### config.mk
export PLATFORM = ihp-sg13g2
export DESIGN_NAME = sram_access_arbiter
export DESIGN_NICKNAME = d
export VERILOG_FILES = /design/src/rtl/sram_access_arbiter.sv
export SDC_FILE = /design/constraint.sdc
export NUM_CORES = 1
export LEC_CHECK = 0
export ABC_CLOCK_PERIOD_IN_PS = 1500
export BUFFER_PORTS_ARGS = -buffer_cell sg13g2_buf_2
export CORE_ASPECT_RATIO = 0.7
export CORE_MARGIN = 24
export CORE_UTILIZATION = 45
export CTS_CLUSTER_SIZE = 5
export DETAILED_ROUTE_END_ITERATION = 8
export PLACE_DENSITY = 0.79
export SETUP_SLACK_MARGIN = 0.02
export SLEW_MARGIN = 20
export SYNTH_ARGS = -nofsm -noshare
export SYNTH_HDL_FRONTEND = slang
export SYNTH_SLANG_ARGS = --single-unit
### constraint.sdc
create_clock -name clk -period 1.5 [get_ports clk]
set_input_delay 0.3 -clock clk [delete_from_list [all_inputs] [get_ports clk]]
set_output_delay 0.3 -clock clk [all_outputs]
set_load 0.05 [all_outputs]
### src/rtl/sram_access_arbiter.sv
// sram_access_arbiter
//   Shares one external async SRAM between the capture writer (pixel samples
//   into the frame buffer) and the display reader (VGA scanout). A single-grant
//   FSM drives the SRAM pins with programmable read/write strobe timing.
//   Reads win arbitration. A starvation guard forces a write grant once a write
//   has waited STARVE_MAX cycles.
//
//   Grant timing: the FSM arbitrates in an IDLE cycle. The ack pulse is
//   registered, so it appears in the following cycle T. The state is still
//   IDLE in T, and the transaction's strobes start in T+1.
//
// Ports
//   clk, rst                 clock, synchronous active-high reset
//   rd_req/rd_addr           display read request (level, held until rd_ack)
//   rd_ack                   read accepted, address latched (1-cycle pulse)
//   rd_valid/rd_data         read data strobe; rd_data held until next rd_valid
//   wr_req/wr_addr/wr_data   capture write request (level, held until wr_ack)
//   wr_ack                   write accepted, address/data latched (1-cycle pulse)
//   sram_addr, sram_dq_out   SRAM address bus and data to pins
//   sram_dq_oe               1 = FPGA drives DQ
//   sram_dq_in               SRAM data from pins
//   sram_ce_n/oe_n/we_n      active-low SRAM strobes
//   stat_rd_cnt, stat_wr_cnt, stat_starve_cnt
//                            16-bit wrapping event counters. They exist only
//                            when SRAM_ARB_STATS_EN is defined.
module sram_access_arbiter #(
  parameter int ADDR_W     = 18,
  parameter int DATA_W     = 8,
  parameter int RD_WAIT    = 2,
  parameter int WR_WAIT    = 2,
  parameter int STARVE_MAX = 16
) (
  input  logic              clk,
  input  logic              rst,
  input  logic              rd_req,
  input  logic [ADDR_W-1:0] rd_addr,
  output logic              rd_ack,
  output logic              rd_valid,
  output logic [DATA_W-1:0] rd_data,
  input  logic              wr_req,
  input  logic [ADDR_W-1:0] wr_addr,
  input  logic [DATA_W-1:0] wr_data,
  output logic              wr_ack,
  output logic [ADDR_W-1:0] sram_addr,
  output logic [DATA_W-1:0] sram_dq_out,
  output logic              sram_dq_oe,
  input  logic [DATA_W-1:0] sram_dq_in,
  output logic              sram_ce_n,
  output logic              sram_oe_n,
  output logic              sram_we_n
`ifdef SRAM_ARB_STATS_EN
  ,
  output logic [15:0]       stat_rd_cnt,
  output logic [15:0]       stat_wr_cnt,
  output logic [15:0]       stat_starve_cnt
`endif
);

  localparam int MAXW = (RD_WAIT > WR_WAIT) ? RD_WAIT : WR_WAIT;
  localparam int CW   = $clog2(MAXW + 1);
  localparam int SW   = $clog2(STARVE_MAX + 1);

  typedef enum logic [2:0] {
    S_IDLE, S_RD, S_WR_SETUP, S_WR_PULSE, S_WR_HOLD
  } state_t;

  state_t          state, state_nxt;
  logic [CW-1:0]   wait_cnt, wait_cnt_nxt;
  logic [SW-1:0]   starve;
  logic            arb_idle, starved, grant_wr, grant_rd;
  logic            ce_n_d, oe_n_d, we_n_d, dq_oe_d, rd_valid_d;

  // Arbitrate only in an IDLE cycle that is not already carrying an ack.
  // A pending ack means the requester's req is still the old, granted one.
  assign arb_idle = (state == S_IDLE) && !rd_ack && !wr_ack;
  assign starved  = (starve >= SW'(STARVE_MAX));
  assign grant_wr = arb_idle && wr_req && (!rd_req || starved);
  assign grant_rd = arb_idle && rd_req && !grant_wr;

  // State register, plus the registered outputs and datapath.
  always_ff @(posedge clk) begin
    if (rst) begin
      state       <= S_IDLE;
      wait_cnt    <= '0;
      starve      <= '0;
      rd_ack      <= 1'b0;
      wr_ack      <= 1'b0;
      rd_valid    <= 1'b0;
      rd_data     <= '0;
      sram_addr   <= '0;
      sram_dq_out <= '0;
      sram_dq_oe  <= 1'b0;
      sram_ce_n   <= 1'b1;
      sram_oe_n   <= 1'b1;
      sram_we_n   <= 1'b1;
    end else begin
      state      <= state_nxt;
      wait_cnt   <= wait_cnt_nxt;
      rd_ack     <= grant_rd;
      wr_ack     <= grant_wr;
      rd_valid   <= rd_valid_d;
      sram_dq_oe <= dq_oe_d;
      sram_ce_n  <= ce_n_d;
      sram_oe_n  <= oe_n_d;
      sram_we_n  <= we_n_d;
      if (rd_valid_d) rd_data <= sram_dq_in;
      if (grant_rd) sram_addr <= rd_addr;
      if (grant_wr) begin
        sram_addr   <= wr_addr;
        sram_dq_out <= wr_data;
      end
      if (!wr_req || wr_ack) starve <= '0;
      else if (!starved)     starve <= starve + SW'(1);
    end
  end

  // Next-state logic. wait_cnt counts down the remaining strobe cycles.
  always_comb begin
    state_nxt    = state;
    wait_cnt_nxt = wait_cnt;
    case (state)
      S_IDLE: begin
        if (rd_ack) begin
          state_nxt    = S_RD;
          wait_cnt_nxt = CW'(RD_WAIT - 1);
        end else if (wr_ack) begin
          state_nxt = S_WR_SETUP;
        end
      end
      S_RD: begin
        if (wait_cnt == '0) state_nxt = S_IDLE;
        else                wait_cnt_nxt = wait_cnt - CW'(1);
      end
      S_WR_SETUP: begin
        state_nxt    = S_WR_PULSE;
        wait_cnt_nxt = CW'(WR_WAIT - 1);
      end
      S_WR_PULSE: begin
        if (wait_cnt == '0) state_nxt = S_WR_HOLD;
        else                wait_cnt_nxt = wait_cnt - CW'(1);
      end
      S_WR_HOLD: state_nxt = S_IDLE;
      default:   state_nxt = S_IDLE;
    endcase
  end

  // Output decode from the next state, so the registered pins line up with
  // the state they belong to. Going back to IDLE after WR_HOLD drops dq_oe.
  // The next read needs at least two more cycles before oe_n can go low,
  // which gives the DQ bus its turnaround time.
  always_comb begin
    ce_n_d     = (state_nxt == S_IDLE);
    oe_n_d     = (state_nxt != S_RD);
    we_n_d     = (state_nxt != S_WR_PULSE);
    dq_oe_d    = (state_nxt == S_WR_SETUP) || (state_nxt == S_WR_PULSE) ||
                 (state_nxt == S_WR_HOLD);
    rd_valid_d = (state == S_RD) && (state_nxt == S_IDLE);
  end

`ifdef SRAM_ARB_STATS_EN
  // Starvation grants are counted at grant time. They are writes that won
  // while a read was also requesting.
  always_ff @(posedge clk) begin
    if (rst) begin
      stat_rd_cnt     <= '0;
      stat_wr_cnt     <= '0;
      stat_starve_cnt <= '0;
    end else begin
      if (rd_ack)             stat_rd_cnt     <= stat_rd_cnt + 16'd1;
      if (wr_ack)             stat_wr_cnt     <= stat_wr_cnt + 16'd1;
      if (grant_wr && rd_req) stat_starve_cnt <= stat_starve_cnt + 16'd1;
    end
  end
`endif

endmodule

==> summary.md, run 1 <==
| Metric | Value |
|---|---|
| Initial core utilization | 48.49% |
| Post-Synthesis Cell Area | 4240 um2 |
| DR WL Metal4 | 47 um |
| Peak supply drop | 0.008812 V |
| Pre-Repair DR Iteration Count | 4 |
| CTS Root Cell | buf_4 |
| Dominant cell type by area after synthesis | dfrbpq_1 |
| Largest net degree at the start of global routing | 9 |
| DP HPWL | 8.380 mm |
| Post-route minimum period | 1.308 ns |
| Worst setup SP type | flip-flop |
| Register area share after synthesis | 58.92% |
| Input/output buffers | 96 |
| Detailed-route via count | 2018 |
| Fraction of layout cells with a size suffix above 1 | 29.63% |
| Leading cell types in the layout, fill and taps excluded | buf_2, nor2_1, dfrbpq_1, tiehi, nand2_1 |
| Slew HR | 89.60% |
| TritonCTS Buffers | 9 |
| Worst r2r src | state[2] |
| Hold-fix buffer count after cts | 0 |
| Clk buf depth | 2 |
| Worst-Skew Late Latency | 0.24 ns |
| Core Box Area | 8745 um2 |
| Syn Inst Count | 240 |
| H-tree levels | 3 |
| Mapped Avg Cell Area | 17.67 um2 |
| Number of max-cap violations | 0 |
| Min-Delay Path Class | in2reg |
| Ports | 97 |
| Clock Sinks | 51 |
| Final Hold Fails | 0 |
| Drt initial violations | 50 |
| Cell row count | 20 |
| Fmax | 0.7648 GHz |
| Clock Skew | 0.006429 ns |
| Die Width | 164.0 um |
| Leak pwr | 216.7 nW |
| RSZ-0062 raised after global routing | false |
| Slew of the pin with the lowest slew margin | 0.2607 ns |
| Yosys warns | 1 |
| Vias in the first global route | 2240 |
| Crit Path Category | reg2reg |
| Gpl congestion | 0.5669 |
| Post-synth top area share | 58.92% |
| Initial antenna violation count | 0 |
| Hold WS | 0.2302 ns |
| CTS resizes | 0 |
| PwrDens | 569.6 nW/um2 |
| WL Metal2 | 5.035 mm |
| Commonest non-fill, non-tap cell in the layout | buf_2 |
| # fillers | 460 |
| Yosys cell types | 25 |
| Post-CTS Setup Bufs | 0 |
| Crit path from | state[2] |
| Required time of the worst setup path | 1.61 ns |
| Metal3 WL | 4.794 mm |
| Critical Path End Type | flip-flop |
| Critical Path AT | 1.42 ns |
| Clk pin slew, worst setup/hold paths | 0.05 ns |
| N_taps | 0 |
| Setup violations, final | 0 |
| Period utilization | 87.17% |
| DRC | 0 |
| Die Ht | 129.2 um |
| Hold Path Origin | sram_dq_in[4] |
| Final Total Pwr | 0.003216 W |
| Setup TNS | 0 ns |
| Status | completed |
| Area growth from synthesis to layout | 33.16% |
| Total Routing Usage GR | 6.435% |
| Area contributors post-synth | dfrbpq_1, nor2_1, nor4_2, nand2_1, a21oi_1 |
| Max-fanout violation count | 0 |
| GR Overflow Total | 0 |
| # diodes | 0 |
| First-pass GRT wire length | 14.94 mm |
| Post-detailed-route count of antenna-violating nets | 0 |
| Routed WL per cell | 24.39 um |
| Crit-path max FO | 8 |
| CTS tree | done |
| Slew Viols, Final | 0 |
| Fin nets | 458 |
| #FFs+latches synth | 51 |
| WL final | 9.876 mm |
| DIE AREA | 21190 um2 |
| Vias per inst | 4.983 |
-- flip-flops by register name, indices dropped and copies added (netlist names), 2 cells and up --
| name | cells |
|---|---|
| rd_data | 8 |
| starve | 5 |
| state | 3 |
| sram_addr | 18 |
| wait_cnt | 2 |
| sram_dq_out | 8 |
-- power by group --
group | internal (W) | switching (W)
combinational | 0.000213 | 0.000428
sequential | 0.00200 | 0.0000497
clock | 0.000231 | 0.000295
-- worst max-delay path, cell delays in order, from the launching register on --
cell      delay (ns)
dfrbpq_1        0.24
nor4_1          0.27
nand3_1         0.17
buf_1           0.19
buf_1           0.18
nand2_1         0.08
a21oi_1         0.07
-- worst paths after layout --
path                          to  slack, ns  cells after the start
setup / recovery  sram_dq_out[6]       0.19                      6
hold / removal        rd_data[4]       0.23                      3
setup reg to reg  sram_dq_out[6]       0.19                      6
hold reg to reg      wait_cnt[1]       0.28                      2
-- synthesized netlist by cell type --
master,n
nor3_2,1
nand2_1,26
o21ai_1,3
xor2_1,2
nor4_1,10
or4_1,1
buf_1,8
tiehi,1
nand3_1,3
and3_1,2
xnor2_1,1
nor2_1,65
nand2b_1,12
nor2b_1,6
nor4_2,11
nor3_1,2
a21oi_1,20
or2_2,2
buf_2,4
buf_8,1
nand4_1,2
nand3b_1,1
inv_1,3
dfrbpq_1,51
and2_1,2
-- routing by layer --
| metal | global-route usage (%) | share of wire (%) |
|---|---|---|
| Metal2 | 14.79 | 51 |
| Metal3 | 11.34 | 49 |
| Metal5 | 0 | 0 |
| Metal4 | 0 | 0.48 |
-- cell type report --
cell class,instances,area (um2),share of cell area (%)
clock buffers,9,130.6,2.314
clock inverters,5,27.22,0.4820
inverters,3,16.33,0.2892
multi-input cells,172,1600,28.34
flip-flops and latches,51,2498,44.25
tie cells,51,370.1,6.555
repair buffers,114,1003,17.77
-- logic make-up after synthesis --
kind of cell / after synthesis / synth area share, %
other: 1 / 0.1712
xor gates and xnor gates: 3 / 1.027
buffers and inverters: 16 / 3.166
and+or+nand+nor: 146 / 31.79
AOI/OAI and AO/OA: 23 / 4.921
DFF: 51 / 58.92
-- metrics by stage --
stage | util, % | cells | setup slack [ns] | area [um2]
6_report | 64.56 | 405 | 0.1924 | 5646
5_1_grt | 64.56 | 405 | 0.08105 | 5646
4_1_cts | 64.56 | 405 | 0.1972 | 5646
3_5_place_dp | 62.76 | 391 | 0.2078 | 5489
3_3_place_gp | 62.76 | 391 | 0.2793 | 5489
2_1_floorplan | - | 290 | 0.2809 | 4603
Note: power is estimated with default switching activity, not from simulation.
==> run 2, diff against run 1 <==
- REMOVE_ABC_BUFFERS: not set -> 1
==> run 2 against run 1 <==
Compared with the run above: via count down 0.84%; maximum frequency down 2.8%; core utilization up 0.44 points; clock skew up 0.0014 ns; worst setup slack worse by 0.038 ns; count of clock-buffer cells in the layout unchanged; first-iteration DRC count up 96%; critical endpoint is now sram_addr[0]; largest cell class unchanged.
==> summary.md, run 2 (synthesized netlist as in run 1, its figures left out) <==
| Metric | Value |
|---|---|
| Worst-Skew Late Latency | 0.24 ns (about the same) |
| CTS resizes | 0 (unchanged) |
| Clk buf depth | 2 (unchanged) |
| Leading cell types in the layout, fill and taps excluded | buf_2, nor2_1, dfrbpq_1, tiehi, nand2_1 |
| Routed WL per cell | 23.33 um (-4.3%) |
| Leak pwr | 218.7 nW (+0.93%) |
| Detailed-route via count | 2001 (-0.84%) |
| Number of max-cap violations | 0 (unchanged) |
| DRC | 0 (unchanged) |
| Int Pwr | 0.002464 W (+0.86%) |
| # diodes | 0 (unchanged) |
| Fin area | 5685 um2 (+0.67%) |
| Final Total Pwr | 0.003234 W (+0.56%) |
| Status | completed |
| RSZ-0062 raised after global routing | false |
| Number of flip-flops in the largest register | 18 (unchanged) |
| # fillers | 456 (-0.87%) |
| Critical Path AT | 1.43 ns (about the same) |
| Critical Path End Type | flip-flop |
| Fraction of layout cells with a size suffix above 1 | 29.80% (+0.17 points) |
| Commonest non-fill, non-tap cell in the layout | buf_2 |
| First-pass GRT wire length | 14.36 mm (-3.9%) |
| Clock Skew | 0.007788 ns (+0.001359 ns) |
| Total Routing Usage GR | 6.226% (-0.21 points) |
| Gpl congestion | 0.5801 (+2.3%) |
| Worst setup SP type | flip-flop |
| N_taps | 0 (unchanged) |
| Die Ht | 129.2 um (unchanged) |
| Initial antenna violation count | 0 (unchanged) |
| Placed instance area | 5527 um2 (+0.69%) |
| Post-detailed-route count of antenna-violating nets | 0 (unchanged) |
| Vias in the first global route | 2209 (-1.4%) |
| Sequential Power Share | 63.4% (-0.3 points) |
| Fmax | 0.7433 GHz (-2.8%) |
| Ports | 97 (unchanged) |
| DP HPWL | 8.033 mm (-4.1%) |
| Setup violations, final | 0 (unchanged) |
| Core Box Area | 8745 um2 (unchanged) |
| Area growth from synthesis to layout | 34.06% |
| Hold-fix buffer count after cts | 0 (unchanged) |
| DR WL Metal4 | 15 um (-68%) |
| Setup TNS | 0 ns (unchanged) |
| Sw power | 0.0007702 W (-0.37%) |
| DIE AREA | 21190 um2 (unchanged) |
| Slew Viols, Final | 0 (unchanged) |
| Crit-path max FO | 7 (-1) |
| Clock Sinks | 51 (unchanged) |
| Crit Path Category | reg2reg |
| Die Width | 164.0 um (unchanged) |
| Vias per inst | 4.929 (-1.1%) |
| Largest regs | sram_addr x18, rd_data x8, sram_dq_out x8 |
| Slew HR | 81.48% (-8.1 points) |
| Post-route minimum period | 1.345 ns (+0.03783 ns) |
| WL Metal2 | 5.023 mm (-0.24%) |
| Period utilization | 89.69% (+2.5 points) |
| PwrDens | 568.9 nW/um2 (-0.11%) |
| Input/output buffers | 96 (unchanged) |
| Comb pwr share | 20.5% (+0.6 points) |
| Largest reg by FF count | sram_addr |
| Min-Delay Path Class | in2reg |
| Max-fanout violation count | 0 (unchanged) |
| Sw Share | 23.82% (-0.22 points) |
| Required time of the worst setup path | 1.58 ns (-0.03 ns) |
| Clk pin slew, worst setup/hold paths | 0.05 ns (about the same) |
| GR Overflow Total | 0 (unchanged) |
| WL final | 9.473 mm (-4.1%) |
| Largest net degree at the start of global routing | 9 (unchanged) |
| CTS tree | done |
| Post-CTS Setup Bufs | 0 (unchanged) |
| TritonCTS Buffers | 9 (unchanged) |
| Cell row count | 20 (unchanged) |
| Final Hold Fails | 0 (unchanged) |
| Metal3 WL | 4.435 mm (-7.5%) |
| R2R setup slack | 0.15 ns (-0.04 ns) |
| Fin nets | 459 (+0.22%) |
| H-tree levels | 3 (unchanged) |
| CTS Root Cell | buf_4 |
| Clock Power Share | 16.1% (-0.3 points) |
| Slew of the pin with the lowest slew margin | 0.4644 ns (+0.2036 ns) |
| Pre-Repair DR Iteration Count | 4 (unchanged) |
| Initial core utilization | 48.49% (unchanged) |
| Peak supply drop | 0.007822 V (-11%) |
| Drt initial violations | 98 (+96%) |
run 2: changes by cell type in the layout (fill, tap and decap cells not counted):
cell   previous run  this run
buf_2            97        96
buf_8             0         2
run 2: metrics by stage:
step / hold WS (ns) / std cells / util [%] / worst slack, ns
3_3_place_gp: 0.2672 / 392 / 63.20 / 0.2368
4_1_cts: 0.2121 / 406 / 65.00 / 0.1663
5_1_grt: 0.1979 / 406 / 65.00 / 0.05723
3_5_place_dp: 0.2837 / 392 / 63.20 / 0.1841
6_report: 0.2243 / 406 / 65.00 / 0.1546
2_1_floorplan: 0.2508 / 277 / - / 0.03512
run 2: path summary, 6_finish.rpt:
kind | start | to | cells after the start
setup reg to reg | state[2] | sram_addr[0] | 5
hold reg to reg | wait_cnt[1] | wait_cnt[1] | 2
setup / recovery | state[2] | sram_addr[0] | 5
hold / removal | wr_data[6] | sram_dq_out[6] | 3
run 2: worst max-delay path, stage by stage (launching register included):
cell and delay, ns:
dfrbpq_1 0.23, or2_2 0.17, nor4_2 0.41, buf_8 0.18, nor2_1 0.04, nor4_1 0.15
run 2: layout make-up:
cell class	instances	area [um2]	area share (%)
Inverter	3	16.33	0.2873
Tie cell	51	370.1	6.511
Timing Repair Buffer	115	1041	18.32
Sequential cell	51	2498	43.95
Clock inverter	5	27.22	0.4788
Clock buffer	9	130.6	2.298
Multi-Input combinational cell	172	1600	28.15
run 2: per-layer routing:
| layer | GRT usage (%) | up-vias | share of wire [%] |
|---|---|---|---|
| Metal2 | 14.62 | 876 | 53 |
| Metal5 | 0 | - | 0 |
| Metal1 | - | 1119 | - |
| Metal4 | 0 | 0 | 0.16 |
| Metal3 | 10.74 | 6 | 47 |
run 2: power by group through the flow:
stage	clock network [W]	registers [W]	logic, W
2_1_floorplan	0	0.00226	0.000214
3_3_place_gp	0	0.00207	0.000655
3_5_place_dp	0	0.00208	0.000666
4_1_cts	0.000535	0.00205	0.000667
5_1_grt	0.000585	0.00206	0.000717
6_report	0.000521	0.00205	0.000662
==> run 3, diff against run 2 <==
- ABC_AREA: not set -> 1
- PLACE_DENSITY: 0.79 -> 0.78
==> run 3 against run 2 <==
Compared with the run above: die area is 4.9% higher; routed wire length is 5.0% higher; final cell count is 15% higher; maximum frequency is 4.6% higher; critical endpoint is now sram_addr[11]; largest cell class unchanged.
==> summary.md, run 3 <==
| Metric | Value |
|---|---|
| Slew HR | 90.19% (+8.7 points) |
| Sequential Power Share | 62.3% (-1.1 points) |
| Clock Skew | 0.005479 ns (-0.002309 ns) |
| Pre-Repair DR Iteration Count | 4 (unchanged) |
| Die Width | 168.3 um (+2.6%) |
| TritonCTS Buffers | 9 (unchanged) |
| Post-synthesis simple-gate area fraction | 23.74% (-8.1 points) |
| Fmax | 0.7775 GHz (+4.6%) |
| Worst setup SP type | flip-flop |
| Hold WS | 0.2248 ns (+0.0004290 ns) |
| Hold path cells | 3 (unchanged) |
| RSZ-0062 raised after global routing | false |
| Gpl congestion | 0.5388 (-7.1%) |
| Min-Delay Path Class | in2reg |
| Period utilization | 85.74% (-4.0 points) |
| CTS tree | done |
| Hold Path Origin | wr_data[4] |
| Crit path buf inv count | 2 (+1) |
| Sw Share | 24.30% (+0.48 points) |
| Peak supply drop | 0.006289 V (-20%) |
| Top FF cell, synth | dfrbpq_1 |
| Min-Delay Endpoint | sram_dq_out[4] |
| Initial core utilization | 47.83% (-0.66 points) |
| Sw power | 0.0008048 W (+4.5%) |
| Required time of the worst setup path | 1.63 ns (+0.05 ns) |
| Final Hold Fails | 0 (unchanged) |
| Int Pwr | 0.002507 W (+1.8%) |
| Setup TNS | 0 ns (unchanged) |
| GR Overflow Total | 0 (unchanged) |
| Crit Path Category | reg2reg |
| Commonest non-fill, non-tap cell in the layout | buf_2 |
| Worst r2r src | state[0] |
| Detailed-route via count | 2235 (+12%) |
| Slew of the pin with the lowest slew margin | 0.2459 ns (-0.2185 ns) |
| Largest regs | sram_addr x18, rd_data x8, sram_dq_out x8 |
| Cell row count | 21 (+5.0%) |
| Number of flip-flops in the largest register | 18 (unchanged) |
| Area contributors post-synth | dfrbpq_1, a21oi_1, inv_1, nand3b_1, nand2_1 |
| Max-fanout violation count | 0 (unchanged) |
| Clock Sinks | 51 (unchanged) |
| Critical Path End Type | flip-flop |
| Vias per inst | 4.806 (-2.5%) |
| Critical Path AT | 1.41 ns (-0.02 ns) |
| Total Routing Usage GR | 6.107% (-0.12 points) |
| Clk buf depth | 2 (unchanged) |
| H-tree levels | 3 (unchanged) |
| Die Ht | 132.2 um (+2.3%) |
| DP HPWL | 8.307 mm (+3.4%) |
| Vias in the first global route | 2350 (+6.4%) |
| Largest net degree at the start of global routing | 9 (unchanged) |
| CTS resizes | 0 (unchanged) |
| Syn Inst Count | 296 (+23%) |
| Yosys warns | 1 (unchanged) |
| Largest family of logic cells by synthesized area | simple AND/OR/NAND/NOR gates |
| Post-detailed-route count of antenna-violating nets | 0 (unchanged) |
| Drt initial violations | 127 (+30%) |
| Core Box Area | 9526 um2 (+8.9%) |
| Fraction of layout cells with a size suffix above 1 | 25.16% (-4.6 points) |
| First-pass GRT wire length | 15.26 mm (+6.3%) |
| PwrDens | 553.0 nW/um2 (-2.8%) |
| Initial antenna violation count | 0 (unchanged) |
| # diodes | 0 (unchanged) |
| Worst-path cell chain | nor2_2 -> nand2_1 -> nor2b_1 -> buf_1 -> buf_1 -> nand3b_1 -> nor2b_1 |
| Cell family with most CP delay | simple AND/OR/NAND/NOR gates |
| R2R setup slack | 0.21 ns (+0.06 ns) |
| DIE AREA | 22240 um2 (+4.9%) |
| Area growth from synthesis to layout | 31.46% |
| Compound-cell area share of the yosys netlist | 11.55% (+6.6 points) |
| Post-route minimum period | 1.286 ns (-0.05927 ns) |
| Input/output buffers | 96 (unchanged) |
| Slowest library cell on the worst path | dfrbpq_1 |
| Worst-Skew Late Latency | 0.23 ns (about the same) |
| Leading cell types in the layout, fill and taps excluded | buf_2, inv_1, dfrbpq_1, tiehi, a21oi_1 |
| CTS Root Cell | buf_4 |
| Clock Power Share | 15.6% (-0.5 points) |
| Routed WL per cell | 21.39 um (-8.3%) |
| WL final | 9.946 mm (+5.0%) |
| Reg2reg path depth | 7 (+2) |
| Clk pin slew, worst setup/hold paths | 0.05 ns (about the same) |
| Mapped Avg Cell Area | 15.39 um2 (-13%) |
| N_taps | 0 (unchanged) |
| XOR/XNOR share of the synthesized area | 0% (-1.0 points) |
| Count leader, synth | inv_1 |
| Max stage delay on crit path | 0.21 ns (-0.20 ns) |
| Post-synth top area share | 54.84% (-4.1 points) |
| Post-synth top cells | inv_1, dfrbpq_1, a21oi_1 |
| Crit-path max FO | 8 (+1) |
| Setup violations, final | 0 (unchanged) |
| DRC | 0 (unchanged) |
| Dominant cell type by area after synthesis | dfrbpq_1 |
| Slew Viols, Final | 0 (unchanged) |
| R2r endpoint | sram_addr[11] |
| # fillers | 535 (+17%) |
| Leak pwr | 247.3 nW (+13%) |
| Status | completed |
| Mux share of post-synthesis cell area | 0% (unchanged) |
| Yosys cell types | 20 (-20%) |
| Comb pwr share | 22.1% (+1.6 points) |
| Register area share after synthesis | 54.84% (-4.1 points) |
| Largest reg by FF count | sram_addr |
| Fin nets | 518 (+13%) |
| Ports | 97 (unchanged) |
| Post-CTS Setup Bufs | 0 (unchanged) |
| Number of max-cap violations | 0 (unchanged) |
| Post-Synthesis Cell Area | 4556 um2 (+7.4%) |
| Hold-fix buffer count after cts | 0 (unchanged) |
| #FFs+latches synth | 51 (unchanged) |
## run 3: final cells by class
class	count	area (um2)	share of cell area (%)
flip-flops and latches	51	2498	41.71
multi-input cells	177	1608	26.84
repair buffers	118	1060	17.69
tie cells	51	370.1	6.180
inverters	54	295.7	4.938
clock buffers	9	130.6	2.181
clock inverters	5	27.22	0.4544
## run 3: tightest hold or removal path: stages
cell and delay [ns]:
buf_2 0.06, inv_1 0.03, a21oi_1 0.04
## run 3: how the worst max path moves through the flow
stage                   from       endpoint  slack, ns  cells after the start
floorplan             wr_ack   sram_addr[0]       0.04                      6
global placement      rd_req  sram_addr[14]       0.23                      9
detailed placement    rd_req  sram_addr[11]       0.17                      8
CTS                 state[2]  sram_addr[11]       0.20                      7
global route        state[0]  sram_addr[15]       0.10                      7
finish              state[0]  sram_addr[11]       0.21                      7
## run 3: cells by family (layout without fill, tap and decap cells)
family	Yosys count	after routing
AOI/OAI and AO/OA	58	58
other	1	51
DFF	51	51
buffers and inverters	67	186
and+or+nand+nor	119	119
## run 3: per-layer routing
| metal | wire (um) | GRT usage [%] |
|---|---|---|
| Metal2 | 5408 | 15.16 |
| Metal3 | 4317 | 9.855 |
| Metal4 | 220 | 0 |
| Metal5 | 0 | 0 |
## run 3: power by group through the flow
stage	combinational, W	sequential [W]	clock, W
6_report	0.000733	0.00206	0.000516
5_1_grt	0.000800	0.00207	0.000593
4_1_cts	0.000740	0.00206	0.000538
3_5_place_dp	0.000737	0.00209	0
3_3_place_gp	0.000724	0.00208	0
2_1_floorplan	0.000257	0.00230	0
## run 3: through the flow
| stage | instances | setup slack (ns) | util [%] | total power, W | instance area, um2 |
|---|---|---|---|---|---|
| 4_1_cts | 465 | 0.2027 | 62.88 | 0.003342 | 5989 |
| 5_1_grt | 465 | 0.1004 | 62.88 | 0.003464 | 5989 |
| 2_1_floorplan | 333 | 0.04110 | - | 0.002558 | 4772 |
| 6_report | 465 | 0.2138 | 62.88 | 0.003312 | 5989 |
| 3_5_place_dp | 451 | 0.1722 | 61.22 | 0.002826 | 5831 |
| 3_3_place_gp | 451 | 0.2272 | 61.22 | 0.002809 | 5831 |
